==> config.mk <==
export PLATFORM = ihp-sg13g2
export DESIGN_NAME = pipe_stage_skid
export DESIGN_NICKNAME = d
export VERILOG_FILES = /design/src/rtl/pipe_stage_skid.sv
export SDC_FILE = /design/constraint.sdc
export NUM_CORES = 1
export LEC_CHECK = 0
export BUFFER_PORTS_ARGS = -buffer_cell sg13g2_buf_4
export CAP_MARGIN = 30
export CORE_MARGIN = 18
export CORE_UTILIZATION = 33
export CTS_BUF_LIST = sg13g2_buf_4 sg13g2_buf_8
export DETAILED_ROUTE_END_ITERATION = 10
export HOLD_SLACK_MARGIN = 0.05
export MAX_ROUTING_LAYER = Metal4
export PLACE_DENSITY = 0.62
export SLEW_MARGIN = 20
export SYNTH_ARGS = -nofsm -noshare
export SYNTH_HDL_FRONTEND = slang
export SYNTH_SLANG_ARGS = --single-unit
==> constraint.sdc <==
create_clock -name clk_i -period 1.6 [get_ports clk_i]
set_clock_uncertainty 0.2 [all_clocks]
set_input_delay 0.16 -clock clk_i [delete_from_list [all_inputs] [get_ports clk_i]]
set_output_delay 0.16 -clock clk_i [all_outputs]
set_load 0.05 [all_outputs]
==> src/rtl/pipe_stage_skid.sv <==
// Pipeline-stage register with a valid/ready handshake and a 2-entry skid buffer, plus flush and stall.
// Define PIPE_STAGE_PERF_EN to add the saturating stall-cycle counter on stall_cnt_o.
module pipe_stage_skid #(
  parameter int unsigned CTRL_W = 4,
  parameter int unsigned DATA_W = 69,
  parameter int unsigned CNT_W  = 16
) (
  input  logic              clk_i,
  input  logic              rst_n_i,
  input  logic              stall_i,
  input  logic              flush_i,
  input  logic              valid_i,
  output logic              ready_o,
  input  logic [CTRL_W-1:0] ctrl_i,
  input  logic [DATA_W-1:0] data_i,
  output logic              valid_o,
  input  logic              ready_i,
  output logic [CTRL_W-1:0] ctrl_o,
  output logic [DATA_W-1:0] data_o
`ifdef PIPE_STAGE_PERF_EN
  ,
  output logic [CNT_W-1:0]  stall_cnt_o
`endif
);

  logic              main_v_q, main_v_d;
  logic [CTRL_W-1:0] main_ctrl_q, main_ctrl_d;
  logic [DATA_W-1:0] main_data_q, main_data_d;
  logic              skid_v_q, skid_v_d;
  logic [CTRL_W-1:0] skid_ctrl_q, skid_ctrl_d;
  logic [DATA_W-1:0] skid_data_q, skid_data_d;

  logic in_fire;
  logic out_fire;

  // ready_o depends only on stored state, breaking the ready_i -> ready_o path
  assign ready_o  = !skid_v_q;
  assign in_fire  = valid_i && ready_o;
  assign out_fire = main_v_q && ready_i && !stall_i;

  assign valid_o = main_v_q;
  assign ctrl_o  = main_v_q ? main_ctrl_q : '0;
  assign data_o  = main_data_q;

  always_comb begin
    main_v_d    = main_v_q;
    main_ctrl_d = main_ctrl_q;
    main_data_d = main_data_q;
    skid_v_d    = skid_v_q;
    skid_ctrl_d = skid_ctrl_q;
    skid_data_d = skid_data_q;
    if (flush_i) begin
      main_v_d    = 1'b0;
      skid_v_d    = 1'b0;
      main_ctrl_d = '0;
      skid_ctrl_d = '0;
    end else if (!main_v_q || out_fire) begin
      if (skid_v_q) begin
        main_v_d    = 1'b1;
        main_ctrl_d = skid_ctrl_q;
        main_data_d = skid_data_q;
        skid_v_d    = 1'b0;
      end else begin
        main_v_d = in_fire;
        if (in_fire) begin
          main_ctrl_d = ctrl_i;
          main_data_d = data_i;
        end
      end
    end else if (in_fire) begin
      skid_v_d    = 1'b1;
      skid_ctrl_d = ctrl_i;
      skid_data_d = data_i;
    end
  end

  always_ff @(posedge clk_i or negedge rst_n_i) begin
    if (!rst_n_i) begin
      main_v_q    <= 1'b0;
      main_ctrl_q <= '0;
      main_data_q <= '0;
      skid_v_q    <= 1'b0;
      skid_ctrl_q <= '0;
      skid_data_q <= '0;
    end else begin
      main_v_q    <= main_v_d;
      main_ctrl_q <= main_ctrl_d;
      main_data_q <= main_data_d;
      skid_v_q    <= skid_v_d;
      skid_ctrl_q <= skid_ctrl_d;
      skid_data_q <= skid_data_d;
    end
  end

`ifdef PIPE_STAGE_PERF_EN
  logic [CNT_W-1:0] stall_cnt_q, stall_cnt_d;

  always_comb begin
    stall_cnt_d = stall_cnt_q;
    if (main_v_q && !out_fire && !flush_i && (stall_cnt_q != '1)) begin
      stall_cnt_d = stall_cnt_q + CNT_W'(1);
    end
  end

  always_ff @(posedge clk_i or negedge rst_n_i) begin
    if (!rst_n_i) begin
      stall_cnt_q <= '0;
    end else begin
      stall_cnt_q <= stall_cnt_d;
    end
  end

  assign stall_cnt_o = stall_cnt_q;
`endif

endmodule

# Word level (Yosys, flattened, before mapping)

Index checks and enable logic that the tools add are counted.

Bits in registers: 148
Input port bits: 79
Output and inout port bits: 75
Logic and storage cells: 40

Equality and inequality tests: 1
Mux-type cells: 15
Bitwise operators: 2
Reductions and logical operators: 16

Operators with widths:

| kind                                  | count |
|---|---|
| 69-bit two-way mux                    | 2 |
| 4-bit two-way mux                     | 7 |
| 1-bit two-way mux                     | 6 |
| 3-bit AND reduction                   | 2 |
| 2-bit nonzero test                    | 3 |
| 3-bit nonzero test                    | 2 |
| 2-bit AND reduction                   | 2 |
| 1-bit logical AND                     | 3 |
| 1-bit logical NOT                     | 3 |
| 2-bit != test (second input constant) | 1 |
| 1-bit NOT                             | 2 |
| 1-bit logical OR                      | 1 |

# Depth between registers and ports, before layout

Gate-level depths: netlist of run 1.

Depth in word-level cells: 6
Mapped depth: 7
Gate-level depth less buffers: 4

# Worst setup path after synthesis of run 1

Ideal clock, no wire load.

Path type: flip-flop to flip-flop
Start: register main_v_q, in the netlist valid_o
End: register skid_data_q[10]
Arrival: 1.148 ns
Slack: 0.134 ns
Cell stages (with the launch flop): 7
Path buffers: 3
Cells stage by stage: dfrbpq_1 buf_8 nand4_1 or2_2 buf_16 buf_16 mux2_1

Word-level cells in the longest chain between the ends: 5
Elaborated cells on any way between the ends: 6
Classes of those cells: 1 x bitwise; 5 x reduce/logical

RTL lines:

| element                         | RTL line | RTL |
|---|---|---|
| start, declared                 | 26       | `logic main_v_q, main_v_d;` |
| start signal, assigned          | 86       | `main_v_q <= main_v_d;` |
| 1-bit logical AND (2 in a row)  | 39       | `assign out_fire = main_v_q && ready_i && !stall_i;` |
| 1-bit logical OR *              | 57       | `end else if (!main_v_q \|\| out_fire) begin` |
| 1-bit NOT (no line) *           | n/a      |  |
| 3-bit AND reduction (no line) * | n/a      |  |
| end signal, assigned            | 91       | `skid_data_q <= skid_data_d;` |
| end, declared                   | 31       | `logic [DATA_W-1:0] skid_data_q, skid_data_d;` |

Mark *: on every way between the ends. The rest lies on a longest branch, timed or not.
A chain may end at the register's enable or synchronous reset.

# Worst setup path after layout of run 1

Start: input valid_i
End: register main_data_q[7], in the netlist data_o[7]

Word-level cells in the longest chain between the ends: 3

RTL lines:

| element                       | RTL line | RTL |
|---|---|---|
| start, declared               | 12       | `input logic valid_i,` |
| 1-bit logical AND             | 38       | `assign in_fire = valid_i && ready_o;` |
| 2-bit nonzero test (no line)  | n/a      |  |
| 3-bit AND reduction (no line) | n/a      |  |
| end signal, assigned          | 88       | `main_data_q <= main_data_d;` |
| end, declared                 | 28       | `logic [DATA_W-1:0] main_data_q, main_data_d;` |

Every way passes these cells.

==> impl_metrics.csv, run 1 <==
group,metric,value,unit
finish,area_growth,39.9,%
global_routing,grt_overflow,0,
critical_path,cp_num_buf_inv,5,
finish,fillCellCount,1956,
floorplanning,die_height,226,µm
power,p_comb_share,17.8,%
status,violations,"max-fanout violations",
sta,worst_pin_slew,0.234,ns
global_routing,gr-max-usage-layer,"Metal2",
power,power.density,711,nW/µm²
logic_synthesis,synthTopCellsByArea,"dfrbpq_1 (61%), mux2_1 (31%), buf_16 (3.0%)",
clocking,cts.clk_slew.worst_paths,0.02,ns
global_routing,track_usage,8.38,%
route,dr.pass1.iters,4,
critical_path,cp-end-kind,"register",
route,num_vias,4303,
placement,dpl.hpwl,17.6,mm
logic_synthesis,syn_area_per_cell,28.1,µm²
sta,period_minus_slack,1.47,ns
placement,placed_area,14300,µm²
global_routing,grt_pass1_vias,5061,
clocking,insertion_delay,0.30,ns
sta,final.period_utilization,92.2,%
sta,setup_viol,0,
floorplanning,die_width,226,µm
finish,layout-drive-gt1-share,29.2,%
sta,setup_tns,0,ns
clocking,clockBufferDepth,3,
critical_path,crit_fanout,8,
critical_path,critical_path_class,"primary input to register",
power,intPower,9.42,mW
power,pwr-share-clk,28.6,%
global_routing,metal2_usage,14.6,%
clocking,postCtsSetupBuffers,0,
logic_synthesis,syn_area,12000,µm²
placement,port_buffers,153,
sta,worst_slack,0.126,ns
global_routing,metal4_usage,0,%
global_routing,use_metal3,10.1,%
clocking,cts_root_buffer,"buf_8",
power,vdd_ir_drop_max,12.7,mV
logic_synthesis,yosysTopAreaCell,"dfrbpq_1",
placement,globalplace.congestion,0.658,
logic_synthesis,netlist.area_leader.share,60.6,%
floorplanning,rows,50,
worst_hold_path,min_path_type,"register to register",
power,seqPwrFrac,53.5,%
finish,seq_area,7250,µm²
route,drtIter0Drc,165,
critical_path,cpPeakStageDelay,0.35,ns
floorplanning,dieArea,51300,µm²
route,totalWireLength,23.0,mm
critical_path,cpMaxStageDelayCell,"dlygate4sd3_1",
power,swShare,20.9,%
global_routing,antenna_found_initial,0,
finish,fin_nets,833,
placement,pre_cts_slack,0.0947,ns
route,viasPerCell,5.63,
critical_path,cp-start-kind,"primary input",
critical_path,worstPathArrival,1.45,ns
clocking,cts-buffers-inserted,49,
global_routing,grt_max_degree,17,
clocking,cts_max_level,5,
sta,hold_slack,0.0939,ns
power,p_total,11.9,mW
sta,finalMaxSlewViolations,0,
clocking,tritoncts,"done",
route,wl_per_cell,30.2,µm
sta,rsz0062_at_grt,"false",
placement,place_inst,625,
finish,final_cells,764,
floorplanning,pin_count,154,
sta,drv_fanout,1,
floorplanning,start_util,33.3,%
critical_path,cpLargestDelayFamily,"buffers and inverters",
logic_synthesis,synth_seq_area_share,60.6,%
critical_path,crit_top_cell,"buf_4",
route,drc_errors,0,
power,p_switching,2.48,mW
finish,insertedDiodeCount,0,
logic_synthesis,yosys_warnings,1,
power,leakage,1370,nW
floorplanning,core-area,35900,µm²
logic_synthesis,synth_seq_cells,148,
status,status,"finished, violations left",
clocking,clock_sinks,148,
finish,fin_util,46.6,%
sta,hold_viol,0,
sta,fmax,678,MHz
logic_synthesis,synth_cell_type_count,21,
job,drv_cap,0,
critical_path,crit_chain,"dlygate4sd3_1 > buf_4 > inv_1 > a221oi_1 > buf_4 > buf_1 > mux2_1",
finish,fin_area,16700,µm²
route,antenna_left,0,
finish,multi_input_area,4140,µm²
sta,slew_headroom,90.7,%
logic_synthesis,netlist_instances,426,
logic_synthesis,synthesis.nets,505,
global_routing,grt_pass1_wl,35.7,mm
critical_path,worstPathRequired,1.58,ns
floorplanning,taps,0,
==> cell usage in the layout (no fill, tap or decap) <==
| master | count |
|---|---|
| a21o_1 | 4 |
| a21oi_1 | 2 |
| a221oi_1 | 1 |
| and2_1 | 8 |
| buf_1 | 58 |
| buf_2 | 8 |
| buf_4 | 159 |
| buf_8 | 50 |
| dfrbpq_1 | 148 |
| dlygate4sd3_1 | 78 |
| inv_1 | 17 |
| inv_4 | 1 |
| mux2_1 | 204 |
| mux2_2 | 3 |
| nand2_1 | 5 |
| nand2b_2 | 1 |
| nand3b_1 | 4 |
| nand4_1 | 1 |
| nor2_1 | 2 |
| nor3_1 | 1 |
| o21ai_1 | 8 |
| or2_2 | 1 |
==> cell type report <==
class / instances / area share [%]
Sequential cell: 148 / 43.3
Multi-Input combinational cell: 245 / 24.7
Timing Repair Buffer: 304 / 24.5
Clock buffer: 49 / 6.90
Clock inverter: 12 / 0.390
Inverter: 6 / 0.228
==> power by group through the flow <==
| stage | Clock (mW) | Combinational [mW] | Sequential [mW] |
|---|---|---|---|
| after floorplan | 0 | 0.663 | 6.93 |
| after global placement | 0 | 2.00 | 6.39 |
| after detailed placement | 0 | 2.02 | 6.42 |
| after CTS | 3.47 | 2.15 | 6.39 |
| after global routing | 3.64 | 2.24 | 6.45 |
| final | 3.41 | 2.12 | 6.37 |
==> registers in the layout, indices dropped and copies added, names as in the netlist <==
name         cells
skid_ctrl_q      4
skid_v_q         1
main_ctrl_q      4
valid_o          1
data_o          69
skid_data_q     69
==> what timing repair did <==
action | 4_1_cts | 5_1_grt
hold buffers | 78 | 0
hold endpoints to repair | 151 | 0
resized for setup | 0 | 0
==> per-layer routing <==
metal	vias to the layer above	wire length, µm
Metal1	2316	-
Metal2	1976	12500
Metal3	11	10500
Metal4	0	52
Metal5	-	0
==> worst register-to-register path, delay by kind of cell, from the launching register on <==
family,cells,stage delay [ns]
mux,1,0.21
flops,1,0.25
buf+inv,3,0.45
compound gates,1,0.19
==> cell usage after synthesis (all sizes together) <==
| master | instances |
|---|---|
| a21o | 4 |
| a21oi | 2 |
| a221oi | 1 |
| and2 | 8 |
| buf | 27 |
| dfrbpq | 148 |
| inv | 6 |
| mux2 | 207 |
| nand2 | 5 |
| nand2b | 1 |
| nand3b | 4 |
| nand4 | 1 |
| nor2 | 2 |
| nor3 | 1 |
| o21ai | 8 |
| or2 | 1 |
==> kinds of logic (layout without fill, tap and decap cells) <==
kind of cell           count (synthesis)  after routing  synth area share [%]
AO/OA/AOI/OAI                         15             15                  1.30
buffers and inverters                 33            371                  4.89
flip-flops                           148            148                  60.6
multiplexers                         207            207                  31.4
AND/OR/NAND/NOR                       23             23                  1.83
==> path summary, 6_finish.rpt <==
check                               startpoint              to  slack (ns)  depth (start not counted)
max in group asynchronous              rst_n_i      data_o[56]        0.44                          4
worst max-delay path                   valid_i       data_o[7]        0.13                          7
min in group asynchronous              rst_n_i      data_o[26]        0.39                          3
worst max register to register        skid_v_q       data_o[7]        0.17                          5
worst min-delay path            skid_ctrl_q[0]  skid_ctrl_q[0]        0.09                          2
worst min register to register  skid_ctrl_q[0]  skid_ctrl_q[0]        0.09                          2
Power figures use the tool's default switching activity.
==> run 2: changes to the inputs <==
--- a/config.mk
+++ b/config.mk
@@ -8,12 +8,12 @@
 export BUFFER_PORTS_ARGS = -buffer_cell sg13g2_buf_4
 export CAP_MARGIN = 30
 export CORE_MARGIN = 18
-export CORE_UTILIZATION = 33
+export CORE_UTILIZATION = 49
 export CTS_BUF_LIST = sg13g2_buf_4 sg13g2_buf_8
 export DETAILED_ROUTE_END_ITERATION = 10
 export HOLD_SLACK_MARGIN = 0.05
 export MAX_ROUTING_LAYER = Metal4
-export PLACE_DENSITY = 0.62
+export PLACE_DENSITY = 0.84
 export SLEW_MARGIN = 20
 export SYNTH_ARGS = -nofsm -noshare
 export SYNTH_HDL_FRONTEND = slang
==> run 2 against run 1 <==
Compared with the run above: the run still ends with max-fanout violations unresolved; sequential power is essentially flat; total power rose by 0.57%; worst setup slack lost 0.080 ns; clock-buffer cell count unchanged; flip-flop and latch count stayed put; first-iteration DRC count increased by 3.0%; clock power is 1% higher; die area decreased by 28%; final cell count grew 0.26%.
==> impl_metrics.csv, run 2 (same netlist as run 1, synthesis figures left out) <==
group,metric,value,unit
floorplanning,start_util,49.5,%
power,p_comb_share,17.9,%
power,power.density,714,nW/µm²
route,wl_metal2,13.2,mm
floorplanning,taps,0,
route,wl_per_cell,30.7,µm
route,viasPerCell,5.75,
critical_path,cpPeakStageDelay,0.38,ns
sta,finalMaxSlewViolations,0,
global_routing,track_usage,12.2,%
critical_path,cpMaxStageDelayCell,"dlygate4sd3_1",
power,seqPwrFrac,53.3,%
finish,area_growth,40.1,%
clocking,cts_root_buffer,"buf_8",
route,wl_metal3,10.2,mm
placement,globalplace.congestion,0.657,
finish,final_cells,766,
critical_path,cp-end-kind,"register",
finish,final_common_cell,"mux2_1",
status,status,"finished, violations left",
sta,rsz0062_at_grt,"false",
floorplanning,die_height,192,µm
clocking,cts_max_level,5,
floorplanning,rows,41,
power,intPower,9.42,mW
route,wl_metal4,119,µm
sta,drv_fanout,1,
route,antenna_left,0,
critical_path,worstPathArrival,1.54,ns
clocking,clockBufferDepth,3,
clocking,cts.clk_slew.worst_paths,0.03,ns
clocking,clock_sinks,148,
critical_path,critical_path_class,"primary input to register",
route,num_vias,4404,
floorplanning,pin_count,154,
power,p_switching,2.55,mW
sta,setup_viol,0,
global_routing,grt_pass1_vias,5172,
clocking,insertion_delay,0.30,ns
floorplanning,die_width,192,µm
critical_path,cp-start-kind,"primary input",
global_routing,antenna_found_initial,0,
placement,dpl.hpwl,17.0,mm
finish,layout-drive-gt1-share,29.4,%
floorplanning,dieArea,37000,µm²
global_routing,grt_max_degree,17,
critical_path,crit_top_cell,"buf_2",
sta,setup_tns,0,ns
route,totalWireLength,23.5,mm
clocking,cts-buffers-inserted,49,
finish,fillCellCount,944,
finish,fin_nets,835,
sta,worst_pin_slew,0.257,ns
job,drv_cap,0,
power,swShare,21.3,%
critical_path,crit_fanout,8,
sta,final.period_utilization,97.2,%
finish,layout_common_cells,"mux2_1 (204), buf_4 (156), dfrbpq_1 (148), dlygate4sd3_1 (78), buf_1 (58)",
route,drtIter0Drc,170,
sta,hold_viol,0,
power,vdd_ir_drop_max,9.03,mV
status,violations,"max-fanout violations",
route,dr.pass1.iters,4,
global_routing,grt_overflow,0,
power,p_total,12.0,mW
critical_path,crit_chain,"dlygate4sd3_1 > buf_4 > inv_1 > a221oi_1 > buf_1 > buf_2 > buf_2 > mux2_1",
route,drc_errors,0,
power,pwr-share-clk,28.8,%
worst_hold_path,min_path_type,"register to register",
clocking,tritoncts,"done",
power,leakage,646,nW
sta,period_minus_slack,1.55,ns
critical_path,worstPathRequired,1.59,ns
placement,port_buffers,153,
placement,place_inst,627,
sta,slew_headroom,89.8,%
floorplanning,core-area,24200,µm²
global_routing,grt_pass1_wl,36.6,mm
finish,insertedDiodeCount,0,
sta,fmax,643,MHz
run 2: changes by cell type in the layout (fill, tap and decap cells not counted), sizes merged:
cell / delta
buf: +2
run 2: power groups by stage:
| stage | Clock, mW | Sequential [mW] | Combinational, mW |
|---|---|---|---|
| 6_report | 3.45 | 6.38 | 2.14 |
| 5_1_grt | 3.67 | 6.45 | 2.25 |
| 4_1_cts | 3.48 | 6.39 | 2.15 |
| 3_5_place_dp | 0 | 6.41 | 2.03 |
| 3_3_place_gp | 0 | 6.39 | 1.99 |
| 2_1_floorplan | 0 | 6.93 | 0.663 |
run 2: final timing paths:
path / startpoint / endpoint / slack, ns / depth (start not counted)
max: valid_i / data_o[50] / 0.05 / 8
min: skid_ctrl_q[0] / skid_ctrl_q[0] / 0.1 / 2
max reg2reg: skid_v_q / data_o[50] / 0.16 / 6
min reg2reg: skid_ctrl_q[0] / skid_ctrl_q[0] / 0.1 / 2
max in group asynchronous: rst_n_i / data_o[5] / 0.42 / 4
min in group asynchronous: rst_n_i / skid_data_q[40] / 0.26 / 2
run 2: metrics by stage:
stage	cell area (µm²)	worst slack [ns]	hold WS (ns)	utilization, %
floorplan	12000	0.134	0.0570	-
global placement	14300	0.125	0.0837	59.1
detailed placement	14300	0.0622	0.0903	59.1
CTS	16800	0.0858	0.0995	69.4
global route	16800	0.00362	0.122	69.4
finish	16800	0.0453	0.0988	69.4
run 2: final cells by class:
cell class / instances / area (µm²) / area share [%]
clock buffer: 49 / 1160 / 6.89
inverter: 6 / 38.1 / 0.227
sequential: 148 / 7250 / 43.2
clock inverter: 12 / 65.3 / 0.389
timing repair buffer: 306 / 4130 / 24.6
multi-input combinational: 245 / 4140 / 24.7
run 2: metal layers:
metal,vias to the layer above,track usage (%),share of wire (%)
Metal1,2320,-,-
Metal2,2059,22.1,56
Metal3,25,13.9,43
Metal4,0,0.0483,0.51
Metal5,-,-,0
run 2: critical path: cells and delay by family:
family / cells / cell delay (ns)
compound gates: 1 / 0.19
buf+inv: 6 / 0.99
mux: 1 / 0.19
run 2: repair_timing:
item | 4_1_cts | 5_1_grt
setup buffers | 0 | 0
endpoints found under the hold margin | 159 | 0
hold buffers | 78 | 0
resized for setup | 0 | 0
